--- src/rtl/conv_layer_sched_if.sv ---
// Bus bundle between the conv layer scheduler (master) and its weight ROM,
// feature buffer, conv datapath and result buffer (slave side).
interface conv_layer_sched_if;
  // Handshake semantics: no backpressure anywhere. A read strobe (wt_rd_en,
  // fm_rd_en) with its address is sampled on a rising edge and the memory
  // returns rdata during the following cycle. conv_ovalid, res_wr_en,
  // layer_done and done are single-cycle qualifiers valid in the cycle they
  // are high. Pixels are two's complement and forwarded untouched.
  logic        go;
  logic        wt_rd_en;
  logic [5:0]  wt_addr;
  logic        wt_rdata;
  logic        fm_rd_en;
  logic [9:0]  fm_addr;
  logic [31:0] fm_rdata;
  logic        conv_start;
  logic        conv_weight_en;
  logic        conv_weight;
  logic        conv_state;
  logic [31:0] conv_din;
  logic        conv_ovalid;
  logic [31:0] conv_dout;
  logic        res_wr_en;
  logic [7:0]  res_addr;
  logic [31:0] res_data;
  logic        layer_done;
  logic        done;
  logic        busy;
  logic        err;

  modport master (
    input  go, wt_rdata, fm_rdata, conv_ovalid, conv_dout,
    output wt_rd_en, wt_addr, fm_rd_en, fm_addr, conv_start, conv_weight_en,
           conv_weight, conv_state, conv_din, res_wr_en, res_addr, res_data,
           layer_done, done, busy, err
  );

  modport slave (
    output go, wt_rdata, fm_rdata, conv_ovalid, conv_dout,
    input  wt_rd_en, wt_addr, fm_rd_en, fm_addr, conv_start, conv_weight_en,
           conv_weight, conv_state, conv_din, res_wr_en, res_addr, res_data,
           layer_done, done, busy, err
  );
endinterface

--- src/rtl/conv_layer_sched.sv ---
// Two-layer conv scheduler: loads binary weights, streams pixels, collects pooled results.
// Optional RUN watchdog enabled by defining CONV_SCHED_WDOG_EN.
module conv_layer_sched #(
  parameter int W_BITS = 25,
  parameter int L0_PIX = 784,
  parameter int L0_OUT = 144,
  parameter int L1_PIX = 144,
  parameter int L1_OUT = 16
) (
  input  logic               clk,
  input  logic               rstn,
  conv_layer_sched_if.master bus,
  output logic [2:0]         dbg_state_o
);
  typedef enum logic [2:0] {
    S_IDLE, S_LOAD_W, S_PRIME, S_RUN, S_LAYER_END, S_FINISH
  } state_t;

  localparam logic [4:0] W_LAST   = 5'(W_BITS - 1);
  localparam logic [9:0] L0_PIX_C = 10'(L0_PIX);
  localparam logic [9:0] L1_PIX_C = 10'(L1_PIX);
  localparam logic [7:0] L0_LAST  = 8'(L0_OUT - 1);
  localparam logic [7:0] L1_LAST  = 8'(L1_OUT - 1);

  state_t      state_q, state_d;
  logic        layer_q, layer_d;
  logic [4:0]  bit_q, bit_d;
  logic [9:0]  pix_q, pix_d;
  logic [7:0]  out_q, out_d;
  logic        wt_en_q, fm_en_q;
  logic        wt_rd, fm_rd, res_wr, ld_pulse, done_pulse;
  logic [9:0]  fm_addr;
  logic [9:0]  pix_lim;
  logic [7:0]  out_last;
  logic        wd_trip;

`ifdef CONV_SCHED_WDOG_EN
  localparam logic [15:0] WD_LIMIT = 16'd4095;
  logic [15:0] wd_q, wd_d;
  logic        err_q, err_d;
  // The counter parks at the limit after a trip, so LAYER_END can tell an abort apart.
  assign wd_trip = (wd_q == WD_LIMIT);
`else
  assign wd_trip = 1'b0;
`endif

  assign pix_lim  = layer_q ? L1_PIX_C : L0_PIX_C;
  assign out_last = layer_q ? L1_LAST : L0_LAST;

  always_ff @(posedge clk or negedge rstn) begin
    if (!rstn) begin
      state_q <= S_IDLE;
      layer_q <= 1'b0;
      bit_q   <= '0;
      pix_q   <= '0;
      out_q   <= '0;
      wt_en_q <= 1'b0;
      fm_en_q <= 1'b0;
    end else begin
      state_q <= state_d;
      layer_q <= layer_d;
      bit_q   <= bit_d;
      pix_q   <= pix_d;
      out_q   <= out_d;
      wt_en_q <= wt_rd;
      fm_en_q <= fm_rd;
    end
  end

`ifdef CONV_SCHED_WDOG_EN
  always_ff @(posedge clk or negedge rstn) begin
    if (!rstn) begin
      wd_q  <= '0;
      err_q <= 1'b0;
    end else begin
      wd_q  <= wd_d;
      err_q <= err_d;
    end
  end
`endif

  always_comb begin
    state_d    = state_q;
    layer_d    = layer_q;
    bit_d      = bit_q;
    pix_d      = pix_q;
    out_d      = out_q;
    wt_rd      = 1'b0;
    fm_rd      = 1'b0;
    fm_addr    = '0;
    res_wr     = 1'b0;
    ld_pulse   = 1'b0;
    done_pulse = 1'b0;
`ifdef CONV_SCHED_WDOG_EN
    wd_d       = wd_q;
    err_d      = err_q;
`endif
    case (state_q)
      S_IDLE: begin
        if (bus.go) begin
          state_d = S_LOAD_W;
          layer_d = 1'b0;
          bit_d   = '0;
          pix_d   = '0;
          out_d   = '0;
        end
      end
      S_LOAD_W: begin
        wt_rd = 1'b1;
        bit_d = bit_q + 5'd1;
        if (bit_q == W_LAST) begin
          bit_d   = '0;
          state_d = S_PRIME;
        end
      end
      S_PRIME: begin
        // Pixel 0 is fetched here so it is on conv_din as conv_start rises.
        fm_rd   = 1'b1;
        pix_d   = 10'd1;
        state_d = S_RUN;
`ifdef CONV_SCHED_WDOG_EN
        wd_d    = '0;
`endif
      end
      S_RUN: begin
        if (pix_q < pix_lim) begin
          fm_rd   = 1'b1;
          fm_addr = pix_q;
          pix_d   = pix_q + 10'd1;
        end
        if (bus.conv_ovalid) begin
          res_wr = 1'b1;
          out_d  = out_q + 8'd1;
          if (out_q == out_last) state_d = S_LAYER_END;
        end
`ifdef CONV_SCHED_WDOG_EN
        if (bus.conv_ovalid) begin
          wd_d = '0;
        end else if (wd_trip) begin
          err_d   = 1'b1;
          state_d = S_LAYER_END;
        end else begin
          wd_d = wd_q + 16'd1;
        end
`endif
      end
      S_LAYER_END: begin
        ld_pulse = 1'b1;
        pix_d    = '0;
        out_d    = '0;
        bit_d    = '0;
        if (!layer_q && !wd_trip) begin
          layer_d = 1'b1;
          state_d = S_LOAD_W;
        end else begin
          state_d = S_FINISH;
        end
      end
      S_FINISH: begin
        done_pulse = 1'b1;
        layer_d    = 1'b0;
        state_d    = S_IDLE;
      end
      default: state_d = S_IDLE;
    endcase
  end

  assign bus.wt_rd_en       = wt_rd;
  assign bus.wt_addr        = wt_rd ? {layer_q, bit_q} : 6'd0;
  assign bus.fm_rd_en       = fm_rd;
  assign bus.fm_addr        = fm_addr;
  assign bus.conv_start     = (state_q == S_RUN);
  assign bus.conv_weight_en = wt_en_q;
  assign bus.conv_weight    = wt_en_q & bus.wt_rdata;
  assign bus.conv_state     = layer_q;
  assign bus.conv_din       = fm_en_q ? bus.fm_rdata : 32'd0;
  assign bus.res_wr_en      = res_wr;
  assign bus.res_addr       = out_q;
  assign bus.res_data       = res_wr ? bus.conv_dout : 32'd0;
  assign bus.layer_done     = ld_pulse;
  assign bus.done           = done_pulse;
  assign bus.busy           = (state_q != S_IDLE);
`ifdef CONV_SCHED_WDOG_EN
  assign bus.err            = err_q;
`else
  assign bus.err            = 1'b0;
`endif
  assign dbg_state_o        = state_q;
endmodule

--- src/flat_wrapper.sv ---
// flat-port wrapper written by rule: the top's interface ports become plain ports
module conv_layer_sched_flat 
#(
  parameter int W_BITS = 25,
  parameter int L0_PIX = 784,
  parameter int L0_OUT = 144,
  parameter int L1_PIX = 144,
  parameter int L1_OUT = 16
)
  (clk, rstn, dbg_state_o, bus_go, bus_wt_rdata, bus_fm_rdata, bus_conv_ovalid, bus_conv_dout, bus_wt_rd_en, bus_wt_addr, bus_fm_rd_en, bus_fm_addr, bus_conv_start, bus_conv_weight_en, bus_conv_weight, bus_conv_state, bus_conv_din, bus_res_wr_en, bus_res_addr, bus_res_data, bus_layer_done, bus_done, bus_busy, bus_err);
  conv_layer_sched_if bus_i ();
  input  logic clk;
  input  logic rstn;
  output logic [2:0] dbg_state_o;
  input wire logic [$bits(bus_i.go)-1:0] bus_go;
  input wire logic [$bits(bus_i.wt_rdata)-1:0] bus_wt_rdata;
  input wire logic [$bits(bus_i.fm_rdata)-1:0] bus_fm_rdata;
  input wire logic [$bits(bus_i.conv_ovalid)-1:0] bus_conv_ovalid;
  input wire logic [$bits(bus_i.conv_dout)-1:0] bus_conv_dout;
  output wire logic [$bits(bus_i.wt_rd_en)-1:0] bus_wt_rd_en;
  output wire logic [$bits(bus_i.wt_addr)-1:0] bus_wt_addr;
  output wire logic [$bits(bus_i.fm_rd_en)-1:0] bus_fm_rd_en;
  output wire logic [$bits(bus_i.fm_addr)-1:0] bus_fm_addr;
  output wire logic [$bits(bus_i.conv_start)-1:0] bus_conv_start;
  output wire logic [$bits(bus_i.conv_weight_en)-1:0] bus_conv_weight_en;
  output wire logic [$bits(bus_i.conv_weight)-1:0] bus_conv_weight;
  output wire logic [$bits(bus_i.conv_state)-1:0] bus_conv_state;
  output wire logic [$bits(bus_i.conv_din)-1:0] bus_conv_din;
  output wire logic [$bits(bus_i.res_wr_en)-1:0] bus_res_wr_en;
  output wire logic [$bits(bus_i.res_addr)-1:0] bus_res_addr;
  output wire logic [$bits(bus_i.res_data)-1:0] bus_res_data;
  output wire logic [$bits(bus_i.layer_done)-1:0] bus_layer_done;
  output wire logic [$bits(bus_i.done)-1:0] bus_done;
  output wire logic [$bits(bus_i.busy)-1:0] bus_busy;
  output wire logic [$bits(bus_i.err)-1:0] bus_err;
  assign bus_i.go = bus_go;
  assign bus_i.wt_rdata = bus_wt_rdata;
  assign bus_i.fm_rdata = bus_fm_rdata;
  assign bus_i.conv_ovalid = bus_conv_ovalid;
  assign bus_i.conv_dout = bus_conv_dout;
  assign bus_wt_rd_en = bus_i.wt_rd_en;
  assign bus_wt_addr = bus_i.wt_addr;
  assign bus_fm_rd_en = bus_i.fm_rd_en;
  assign bus_fm_addr = bus_i.fm_addr;
  assign bus_conv_start = bus_i.conv_start;
  assign bus_conv_weight_en = bus_i.conv_weight_en;
  assign bus_conv_weight = bus_i.conv_weight;
  assign bus_conv_state = bus_i.conv_state;
  assign bus_conv_din = bus_i.conv_din;
  assign bus_res_wr_en = bus_i.res_wr_en;
  assign bus_res_addr = bus_i.res_addr;
  assign bus_res_data = bus_i.res_data;
  assign bus_layer_done = bus_i.layer_done;
  assign bus_done = bus_i.done;
  assign bus_busy = bus_i.busy;
  assign bus_err = bus_i.err;
  conv_layer_sched #(.W_BITS(W_BITS), .L0_PIX(L0_PIX), .L0_OUT(L0_OUT), .L1_PIX(L1_PIX), .L1_OUT(L1_OUT)) u_core (.clk(clk), .rstn(rstn), .bus(bus_i), .dbg_state_o(dbg_state_o));
endmodule
--- config.mk ---
export PLATFORM = ihp-sg13g2
export DESIGN_NAME = conv_layer_sched_flat
export DESIGN_NICKNAME = d
export VERILOG_FILES = /design/src/rtl/conv_layer_sched_if.sv /design/src/rtl/conv_layer_sched.sv /design/src/flat_wrapper.sv
export SDC_FILE = /design/constraint.sdc
export NUM_CORES = 1
export LEC_CHECK = 0
export BUFFER_PORTS_ARGS = -buffer_cell sg13g2_buf_2
export CORE_ASPECT_RATIO = 2
export CORE_MARGIN = 20
export CORE_UTILIZATION = 47
export DETAILED_ROUTE_END_ITERATION = 16
export PLACE_DENSITY_LB_ADDON = 0.1
export SLEW_MARGIN = 20
export SYNTH_ARGS = -nofsm -noshare
export SYNTH_HDL_FRONTEND = slang
export SYNTH_SLANG_ARGS = --single-unit
export TNS_END_PERCENT = 50
--- constraint.sdc ---
create_clock -name clk -period 2.1 [get_ports clk]
set_input_delay 0.42 -clock clk [delete_from_list [all_inputs] [get_ports clk]]
set_output_delay 0.42 -clock clk [all_outputs]
set_load 0.03 [all_outputs]
==> metrics, run 1 <==
DR vias=~2600; pre-CTS WS=0.449 ns; CP Buf/Inv Count=3; DP Cell Count=between 400 and 500; capture point of the worst reg-to-reg path=u_core.bus.res_addr[2]$_DFFE_PN0P_; layout cell share with drive strength beyond 1=39.7%; post-synthesis mux area share=roughly 1.9%; post-synthesis sequential area ratio=37.5%; io pins=around 170; Placed Area=0.00527 mm2; Max-slew headroom=85.5%; Crit Path Category=reg2out; Pleak=around 170 nW; Final Total Pwr=2.45 mW; Critical Path RT=roughly 1.7 ns; DR WL Metal3=slightly above 5 mm; fillers=433; Hold WS=0.316 ns; Slew @ Worst Pin=roughly 0.36 ns; WL Metal4=520 um; crit path time final=1.91 ns; post-route ant nets=0; final std cell area, no fill=about 0.0054 mm2; Final Net Count=536; largest net degree at the start of global routing=9; initial antenna violation count=0; Simple-Gate Fraction of Synth Area=36.8%; RePlAce Congestion=approximately 0.6; yosys warns=1; Pwr Density=452 mW/mm2; post-synthesis compound-gate area fraction=14.9%; Crit path max-delay family=simple AND/OR/NAND/NOR gates; CP peak stage delay=0.28 ns; drt wl/cell=26.2 um; row count=32; Period Utilization, post-route=90.8%; maximum clock rate=0.524 GHz; worst hold path endpoint=u_core.bus.res_addr[3]$_DFFE_PN0P_; Slew Limit Fails=0; Final Hold Vio Count=0; CTS clk-pin slew, worst paths=0.04 ns; crit-path max FO=8; vias in the first global route=2396; DRC=0; critical path startpoint category=register; IO buf count=169; first-pass GRT wire length=approximately 18 mm; Num CTS Buffers=9; XOR/XNOR Fraction of Synth Area=0.384%; top_reg_cell synth=dfrbpq_1; Area Overhead vs Synth=43.2%; core area=0.00761 mm2; worst vdd ir=5.73 mV; FF-to-FF setup slack=~0.73 ns; syn avg cell area=around 13 um2; first-pass iteration count of the detailed router=4; worst path cell trace=nand3b_1, nor2_2, buf_1, buf_1, and2_1, buf_2; maxcap violations=0; die width=103 um; global route total overflow=0; most frequent cells in the layout=buf_2 (171), and2_1 (77), o21ai_1 (32); HP Start=u_core.bus.res_addr[3]$_DFFE_PN0P_; Non-Filler Instances=468; worst setup margin=just under 0.2 ns; Antenna diodes=0; final WL=between 10 and 15 mm; CP arrival=between 1 and 1.5 ns; Die Y=167 um; CTS max path bufs=2; Final Skew=0.00401 ns; status=finished clean; reg2reg start=u_core.dbg_state_o[1]$_DFFE_PN0P_; Setup-failing EPs final=0; Multi-input gate area=about 0.0020 mm2; unrepaired setup endpoints after global routing=no; Hold Crit Class=reg2reg; die area=0.0173 mm2; most frequent CP cell=buf_1; CP max-delay cell=dfrbpq_1; Hold Path Stages=1; Num Clock Sinks=29; Clock Root Buffer=buf_4; flip-flop and latch area=0.00142 mm2; initial DRC count=190; later-pin clock latency in the skew report=around 0.21 ns; Worst R2R Path Depth=6; Synth Instances=282; Post-CTS Setup Repair Bufs=0; max-fanout violation count=0; Initial Util=49.8%; n_taps=0; synthesized cell area=0.00378 mm2; final core utilization=between 70% and 80%; hpwl dp=10.6 mm; largest family of logic cells by synthesized area=simple AND/OR/NAND/NOR gates; number of synthesized register bits=29; H-tree Lvls=3; Sum Neg Setup Slack=0 ns; WL Metal2=6.66 mm; most common cell after layout, fill and taps aside=buf_2; Syn Nets=~350; cts hold-fix bufs=0; CTS tree=done; Total Routing Usage GR=between 9 and 10%; post-synth cell types=34; vias per inst=approximately 5.5; post-cts sizing count=0; CP endpoint kind=output port
## cell families after synthesis
family,count (synthesis)
compound gates,57
other cells,1
simple gates,154
mux,4
flops,29
buf+inv,36
xor+xnor,1
## cell usage after synthesis (2+ instances only)
master     n  area share [%]
mux2_1     4             1.9
nand3b_1   2            0.67
nand2_1   14             2.7
nor4_1     2            0.58
nor2_1    25             4.8
dfrbpq_1  29              38
buf_8      4             2.5
a21oi_1   11             2.6
nand2b_1   3            0.72
and2_1    77              18
o21ai_1   32             7.7
buf_4      2            0.77
nor3_1     3            0.72
nand4_1    6             1.7
buf_2      3            0.72
inv_1     17             2.4
and4_1     3             1.2
nand3_1   11             2.6
a221oi_1   2            0.77
buf_1      9             1.7
a21o_1     5             1.7
a22oi_1    6             1.7
## worst reg2reg max path, delay by kind of cell, from the launching register on
kind,cells,stage delay (ns)
flip-flops,1,0.28
AND/OR/NAND/NOR,2,0.44
AO/OA/AOI/OAI,3,0.37
buffers and inverters,1,0.16
## sequential cells by signal, summed over array words and instances (netlist names)
| name | flops |
|---|---|
| u_core.fm_en_q | 1 |
| u_core.bit_q | 5 |
| u_core.bus.res_addr | 8 |
| u_core.bus.conv_state | 1 |
| u_core.bus.conv_weight_en | 1 |
| u_core.pix_q | 10 |
| u_core.dbg_state_o | 3 |
## power breakdown
group | switching (mW) | internal (mW)
clock network | 0.136 | 0.161
registers | 0.105 | 0.940
logic | 0.706 | 0.404
## final cells by class
type / count / area share, %
inverter: 18 / 1.84
clock inverter: 3 / 0.301
clock buffer: 9 / 2.41
sequential: 29 / 26.2
tie: 1 / 0.134
multi-input combinational: 216 / 37.7
timing repair buffer: 192 / 31.4
## per-layer routing
layer,vias up,track usage [%],share of wire [%]
Metal5,-,0,0.0082
Metal4,2,0.111,4.2
Metal3,89,13.5,41
Metal2,1160,26.8,54
Metal1,1330,-,-
## worst max-delay path by stage
stage,startpoint,endpoint,slack (ns),depth (start not counted)
after floorplan,u_core.dbg_state_o[0]$_DFFE_PN0P_,bus_res_data[22],0.60,6
after global placement,bus_conv_ovalid,bus_res_data[22],0.50,7
after detailed placement,u_core.dbg_state_o[1]$_DFFE_PN0P_,bus_res_data[24],0.45,6
after CTS,u_core.dbg_state_o[1]$_DFFE_PN0P_,bus_res_data[24],0.20,6
after global routing,u_core.dbg_state_o[1]$_DFFE_PN0P_,bus_res_data[24],0.04,6
final,u_core.dbg_state_o[1]$_DFFE_PN0P_,bus_res_data[29],0.19,6
Power figures use the tool's default switching activity.
==> run 2: changes to the inputs <==
- CORE_UTILIZATION: 47 -> 48
- CTS_BUF_LIST: not set -> sg13g2_buf_2 sg13g2_buf_4 sg13g2_buf_8
==> run 2 against run 1 <==
Compared with the run above:
- total power barely moved
- via count shrank 3.4%
- sequential share of layout area barely moved
- combinational power is essentially flat
- sequential cell count stayed put
- first-iteration DRC count down 22%
- worst setup slack better by 0.062 ns
- clock skew up 0.0025 ns
- sequential power barely moved
- global-route usage is 0.13 points higher
- cell count is 0.21% higher
==> metrics, run 2 (synthesis results as in run 1) <==
pre-CTS WS=0.367 ns (-0.0815 ns); Num Clock Sinks=29 (unchanged); Final Net Count=537 (+0.19%); most frequent cells in the layout=buf_2 (169), and2_1 (77), o21ai_1 (32); Crit Path Category=reg2out; unrepaired setup endpoints after global routing=no; Final Skew=0.00654 ns (+0.00253 ns); Slew Limit Fails=0 (unchanged); CP max-delay cell=a221oi_1; later-pin clock latency in the skew report=0.22 ns (about the same); Final Hold Vio Count=0 (unchanged); Slew @ Worst Pin=0.369 ns (+0.00708 ns); first-pass GRT wire length=17.6 mm (-0.69%); DRC=0 (unchanged); Initial Util=50.1% (+0.38 points); drt wl/cell=26.1 um (-0.16%); IO buf count=169 (unchanged); die area=0.0170 mm2 (-1.4%); Hold Crit Class=reg2reg; worst vdd ir=4.93 mV (-14%); WL Metal4=449 um (-14%); H-tree Lvls=3 (unchanged); max reg flops=10 (unchanged); CTS clk-pin slew, worst paths=0.04 ns (about the same); initial antenna violation count=0 (unchanged); layout cell share with drive strength beyond 1=39.2% (-0.51 points); maxcap violations=0 (unchanged); crit path time final=1.85 ns (-0.0619 ns); flip-flop and latch area=0.00142 mm2 (unchanged); Antenna diodes=0 (unchanged); row count=32 (unchanged); CP Buf/Inv Count=2 (-1); CTS tree=done; Total Routing Usage GR=9.81% (+0.13 points); worst setup margin=0.255 ns (+0.0619 ns); Crit path max-delay family=compound AO/OA/AOI/OAI gates; CP peak stage delay=0.28 ns (about the same); Pleak=167 nW (+0.46%); initial DRC count=148 (-22%); WL Metal2=7.55 mm (+13%); CTS max path bufs=2 (unchanged); n_taps=0 (unchanged); critical path startpoint category=register; max-fanout violation count=0 (unchanged); worst path cell trace=nor3_2, a221oi_1, a21o_1, buf_1, nor2_1, buf_2; Area Overhead vs Synth=43.3% (about the same); most common cell after layout, fill and taps aside=buf_2; first-pass iteration count of the detailed router=4 (unchanged); io pins=171 (unchanged); Max-slew headroom=85.3% (-0.28 points); post-route ant nets=0 (unchanged); largest net degree at the start of global routing=9 (unchanged); Setup-failing EPs final=0 (unchanged); DP Cell Count=455 (-0.22%); cts hold-fix bufs=0 (unchanged); post-cts sizing count=0 (unchanged); global route total overflow=0 (unchanged); Period Utilization, post-route=87.9% (-2.9 points); crit-path max FO=7 (-1); CP endpoint kind=output port; Hold WS=0.328 ns (+0.0116 ns); DR WL Metal3=4.24 mm (-17%); RePlAce Congestion=0.580 (-3.1%); Critical Path RT=1.68 ns (about the same); Pwr Density=452 mW/mm2 (about the same); fillers=398 (-8.1%); vias per inst=5.31 (-3.7%); Multi-input gate area=0.00204 mm2 (unchanged); hpwl dp=10.6 mm (about the same); DR vias=2492 (-3.4%); vias in the first global route=2350 (-1.9%); maximum clock rate=0.542 GHz (+3.4%); die width=103 um (-0.64%); Non-Filler Instances=469 (+0.21%); Die Y=166 um (-0.80%); Num CTS Buffers=9 (unchanged); core area=0.00755 mm2 (-0.76%); final WL=12.3 mm (about the same); Most flops, register=u_core.pix_q; CP arrival=1.43 ns (-0.06 ns); Clock Root Buffer=buf_4; status=finished clean; Sum Neg Setup Slack=0 ns (unchanged)
[run 2: cell count changes in the layout (fill, tap and decap cells not counted)]
cell	change
buf_1	+3
buf_2	-2
[run 2: metrics by stage]
step                utilization (%)  power, mW  area, um2
CTS                            71.7       2.46       5410
floorplan                         -       1.81       3780
global placement               69.7       2.14       5260
finish                         71.9       2.45       5420
detailed placement             69.7       2.16       5260
global route                   71.9       2.59       5420
[run 2: timing repair]
action | 4_1_cts | 5_1_grt
setup endpoints to repair | 0 | 8
setup buffers | 0 | 2
hold endpoints to repair | 0 | 0
[run 2: metal layers]
metal	vias up	track usage [%]	share of wire, %
Metal1	1329	-	-
Metal2	1102	30.1	62
Metal3	58	11.4	35
Metal4	3	0.894	3.7
Metal5	-	0	0.15
[run 2: path summary, 6_finish.rpt]
check	from	to	slack, ns	cells after the start
worst max-delay path	u_core.pix_q[5]$_DFFE_PN0P_	bus_fm_addr[8]	0.25	6
worst min-delay path	u_core.bus.res_addr[7]$_DFFE_PN0P_	u_core.bus.res_addr[7]$_DFFE_PN0P_	0.33	1
worst max register to register	u_core.dbg_state_o[1]$_DFFE_PN0P_	u_core.bus.res_addr[3]$_DFFE_PN0P_	0.71	6
worst min register to register	u_core.bus.res_addr[7]$_DFFE_PN0P_	u_core.bus.res_addr[7]$_DFFE_PN0P_	0.33	1
max in group asynchronous	rstn	u_core.dbg_state_o[1]$_DFFE_PN0P_	1.26	3
min in group asynchronous	rstn	u_core.dbg_state_o[0]$_DFFE_PN0P_	0.45	1
[run 2: report_power, final]
part | internal [mW] | switching (mW)
registers | 0.940 | 0.106
clock network | 0.161 | 0.135
logic | 0.404 | 0.707
total | 1.50 | 0.949
[run 2: cell type report]
type | count | area share (%)
Clock buffer | 9 | 2.41
Clock inverter | 3 | 0.301
Inverter | 18 | 1.84
Multi-Input combinational cell | 216 | 37.6
Sequential cell | 29 | 26.2
Tie cell | 1 | 0.134
Timing Repair Buffer | 193 | 31.5
==> run 3: changes to the inputs <==
==> constraint.sdc (replaced) <==
create_clock -name clk -period 2.1 [get_ports clk]
set_input_delay 0.105 -clock clk [delete_from_list [all_inputs] [get_ports clk]]
set_output_delay 0.105 -clock clk [all_outputs]
set_load 0.03 [all_outputs]
==> run 3 against run 2 <==
Compared with the run above:
- clock-buffer cell count stayed put
- worst setup slack better by 0.11 ns
- via count is 2.0% higher
- sequential power hardly changed
- largest power group unchanged
==> metrics, run 3 (synthesis results as in run 1) <==
n_taps=0 (unchanged); CP peak stage delay=0.28 ns (about the same); layout cell share with drive strength beyond 1=39.9% (+0.68 points); Sum Neg Setup Slack=0 ns (unchanged); post-route ant nets=0 (unchanged); Die Y=166 um (unchanged); core area=0.00755 mm2 (unchanged); CTS max path bufs=2 (unchanged); first-pass iteration count of the detailed router=4 (unchanged); maxcap violations=0 (unchanged); Slew @ Worst Pin=0.355 ns (-0.0145 ns); post-cts sizing count=0 (unchanged); maximum clock rate=0.577 GHz (+6.4%); Post-CTS Setup Repair Bufs=0 (unchanged); unrepaired setup endpoints after global routing=no; Final Hold Vio Count=0 (unchanged); most common cell after layout, fill and taps aside=buf_2; CTS clk-pin slew, worst paths=0.04 ns (about the same); fillers=423 (+6.3%); row count=32 (unchanged); Num CTS Buffers=9 (unchanged); largest net degree at the start of global routing=9 (unchanged); Area Overhead vs Synth=42.8%; CP arrival=1.63 ns (+0.20 ns); final WL=12.0 mm (-2.0%); CP Buf/Inv Count=4 (+2); WL Metal4=405 um (-9.8%); Pleak=164 nW (-1.8%); vias per inst=5.45 (+2.6%); DR WL Metal3=4.21 mm (-0.59%); Slew Limit Fails=0 (unchanged); Crit Path Category=reg2out; WL Metal2=7.39 mm (-2.1%); max reg flops=10 (unchanged); Critical Path RT=2.00 ns (+0.32 ns); Hold Crit Class=in2async; global route total overflow=0 (unchanged); CP endpoint kind=output port; crit path time final=1.73 ns (-0.112 ns); H-tree Lvls=3 (unchanged); Setup-failing EPs final=0 (unchanged); most frequent cells in the layout=buf_2 (171), and2_1 (77), o21ai_1 (32); io pins=171 (unchanged); initial DRC count=120 (-19%); die area=0.0170 mm2 (unchanged); worst path cell trace=nand3b_1, nor2_2, buf_2, buf_2, buf_1, and2_1, buf_2; RePlAce Congestion=0.592 (+2.0%); max-fanout violation count=0 (unchanged); vias in the first global route=2319 (-1.3%); cts hold-fix bufs=0 (unchanged); later-pin clock latency in the skew report=0.22 ns (about the same); Crit path max-delay family=simple AND/OR/NAND/NOR gates; CTS tree=done; first-pass GRT wire length=17.4 mm (-1.2%); Final Skew=0.00476 ns (-0.00178 ns); Final Net Count=534 (-0.56%); Max-slew headroom=85.8% (+0.58 points); most frequent CP cell=buf_2; hpwl dp=10.5 mm (-1.3%); status=finished clean; die width=103 um (unchanged); Period Utilization, post-route=82.6% (-5.3 points); Initial Util=50.1% (unchanged); DRC=0 (unchanged); initial antenna violation count=0 (unchanged); Num Clock Sinks=29 (unchanged); CP max-delay cell=nand3b_1; worst vdd ir=5.24 mV (+6.3%); Pwr Density=451 mW/mm2 (-0.32%); Total Routing Usage GR=9.68% (-0.13 points); Final Total Pwr=2.44 mW (-0.65%); drt wl/cell=25.8 um (-1.4%); critical path startpoint category=register; crit-path max FO=8 (+1); Clock Root Buffer=buf_4; Most flops, register=u_core.pix_q; Antenna diodes=0 (unchanged); IO buf count=169 (unchanged); DR vias=2541 (+2.0%)
[run 3: cell types whose count changed in the layout (fill, tap and decap cells not counted)]
cell,change
buf_1,-5
buf_2,+2
[run 3: final timing paths]
kind	startpoint	end	slack, ns	cells after the start
worst min-delay path	rstn	u_core.bus.conv_weight_en$_DFF_PN0_	0.1	1
worst max register to register	u_core.dbg_state_o[1]$_DFFE_PN0P_	u_core.bus.res_addr[7]$_DFFE_PN0P_	0.61	6
min in group clk	bus_go	u_core.bus.conv_state$_DFFE_PN0P_	0.14	4
worst min register to register	u_core.pix_q[2]$_DFFE_PN0P_	u_core.pix_q[2]$_DFFE_PN0P_	0.32	2
max in group asynchronous	rstn	u_core.bus.res_addr[4]$_DFFE_PN0P_	1.53	3
worst max-delay path	u_core.dbg_state_o[1]$_DFFE_PN0P_	bus_res_data[22]	0.37	7
[run 3: layer usage]
layer   global-route usage (%)  vias to the layer above  part of all wire, %
Metal5                       0                        -                    0
Metal4                   0.119                        0                  3.4
Metal2                    29.9                     1145                   62
Metal1                       -                     1325                    -
Metal3                    11.6                       71                   35
[run 3: cell type report]
class / instances / area, um2 / share of cell area, %
timing repair buffer: 190 / 1690 / 31.3
inverter: 18 / 99.8 / 1.85
multi-input combinational: 216 / 2040 / 37.8
clock buffer: 9 / 131 / 2.42
tie: 1 / 7.26 / 0.134
clock inverter: 3 / 16.3 / 0.302
sequential: 29 / 1420 / 26.3
[run 3: metrics by stage]
stage                     hold WS (ns)  setup WS [ns]  std cells  area [um2]  util [%]
final                           0.0985          0.366        466        5410      71.6
after global routing            0.0812          0.188        466        5410      71.6
after CTS                       0.0920          0.349        466        5410      71.6
after detailed placement         0.312          0.597        454        5260      69.7
after global placement           0.305          0.686        454        5260      69.7
after floorplan                  0.202          0.910        282        3780         -
[run 3: report_power, final]
group	total, mW	internal, mW	switching, mW
Combinational	1.10	0.400	0.699
Clock	0.293	0.160	0.132
Sequential	1.05	0.940	0.106
Total	2.44	1.50	0.937
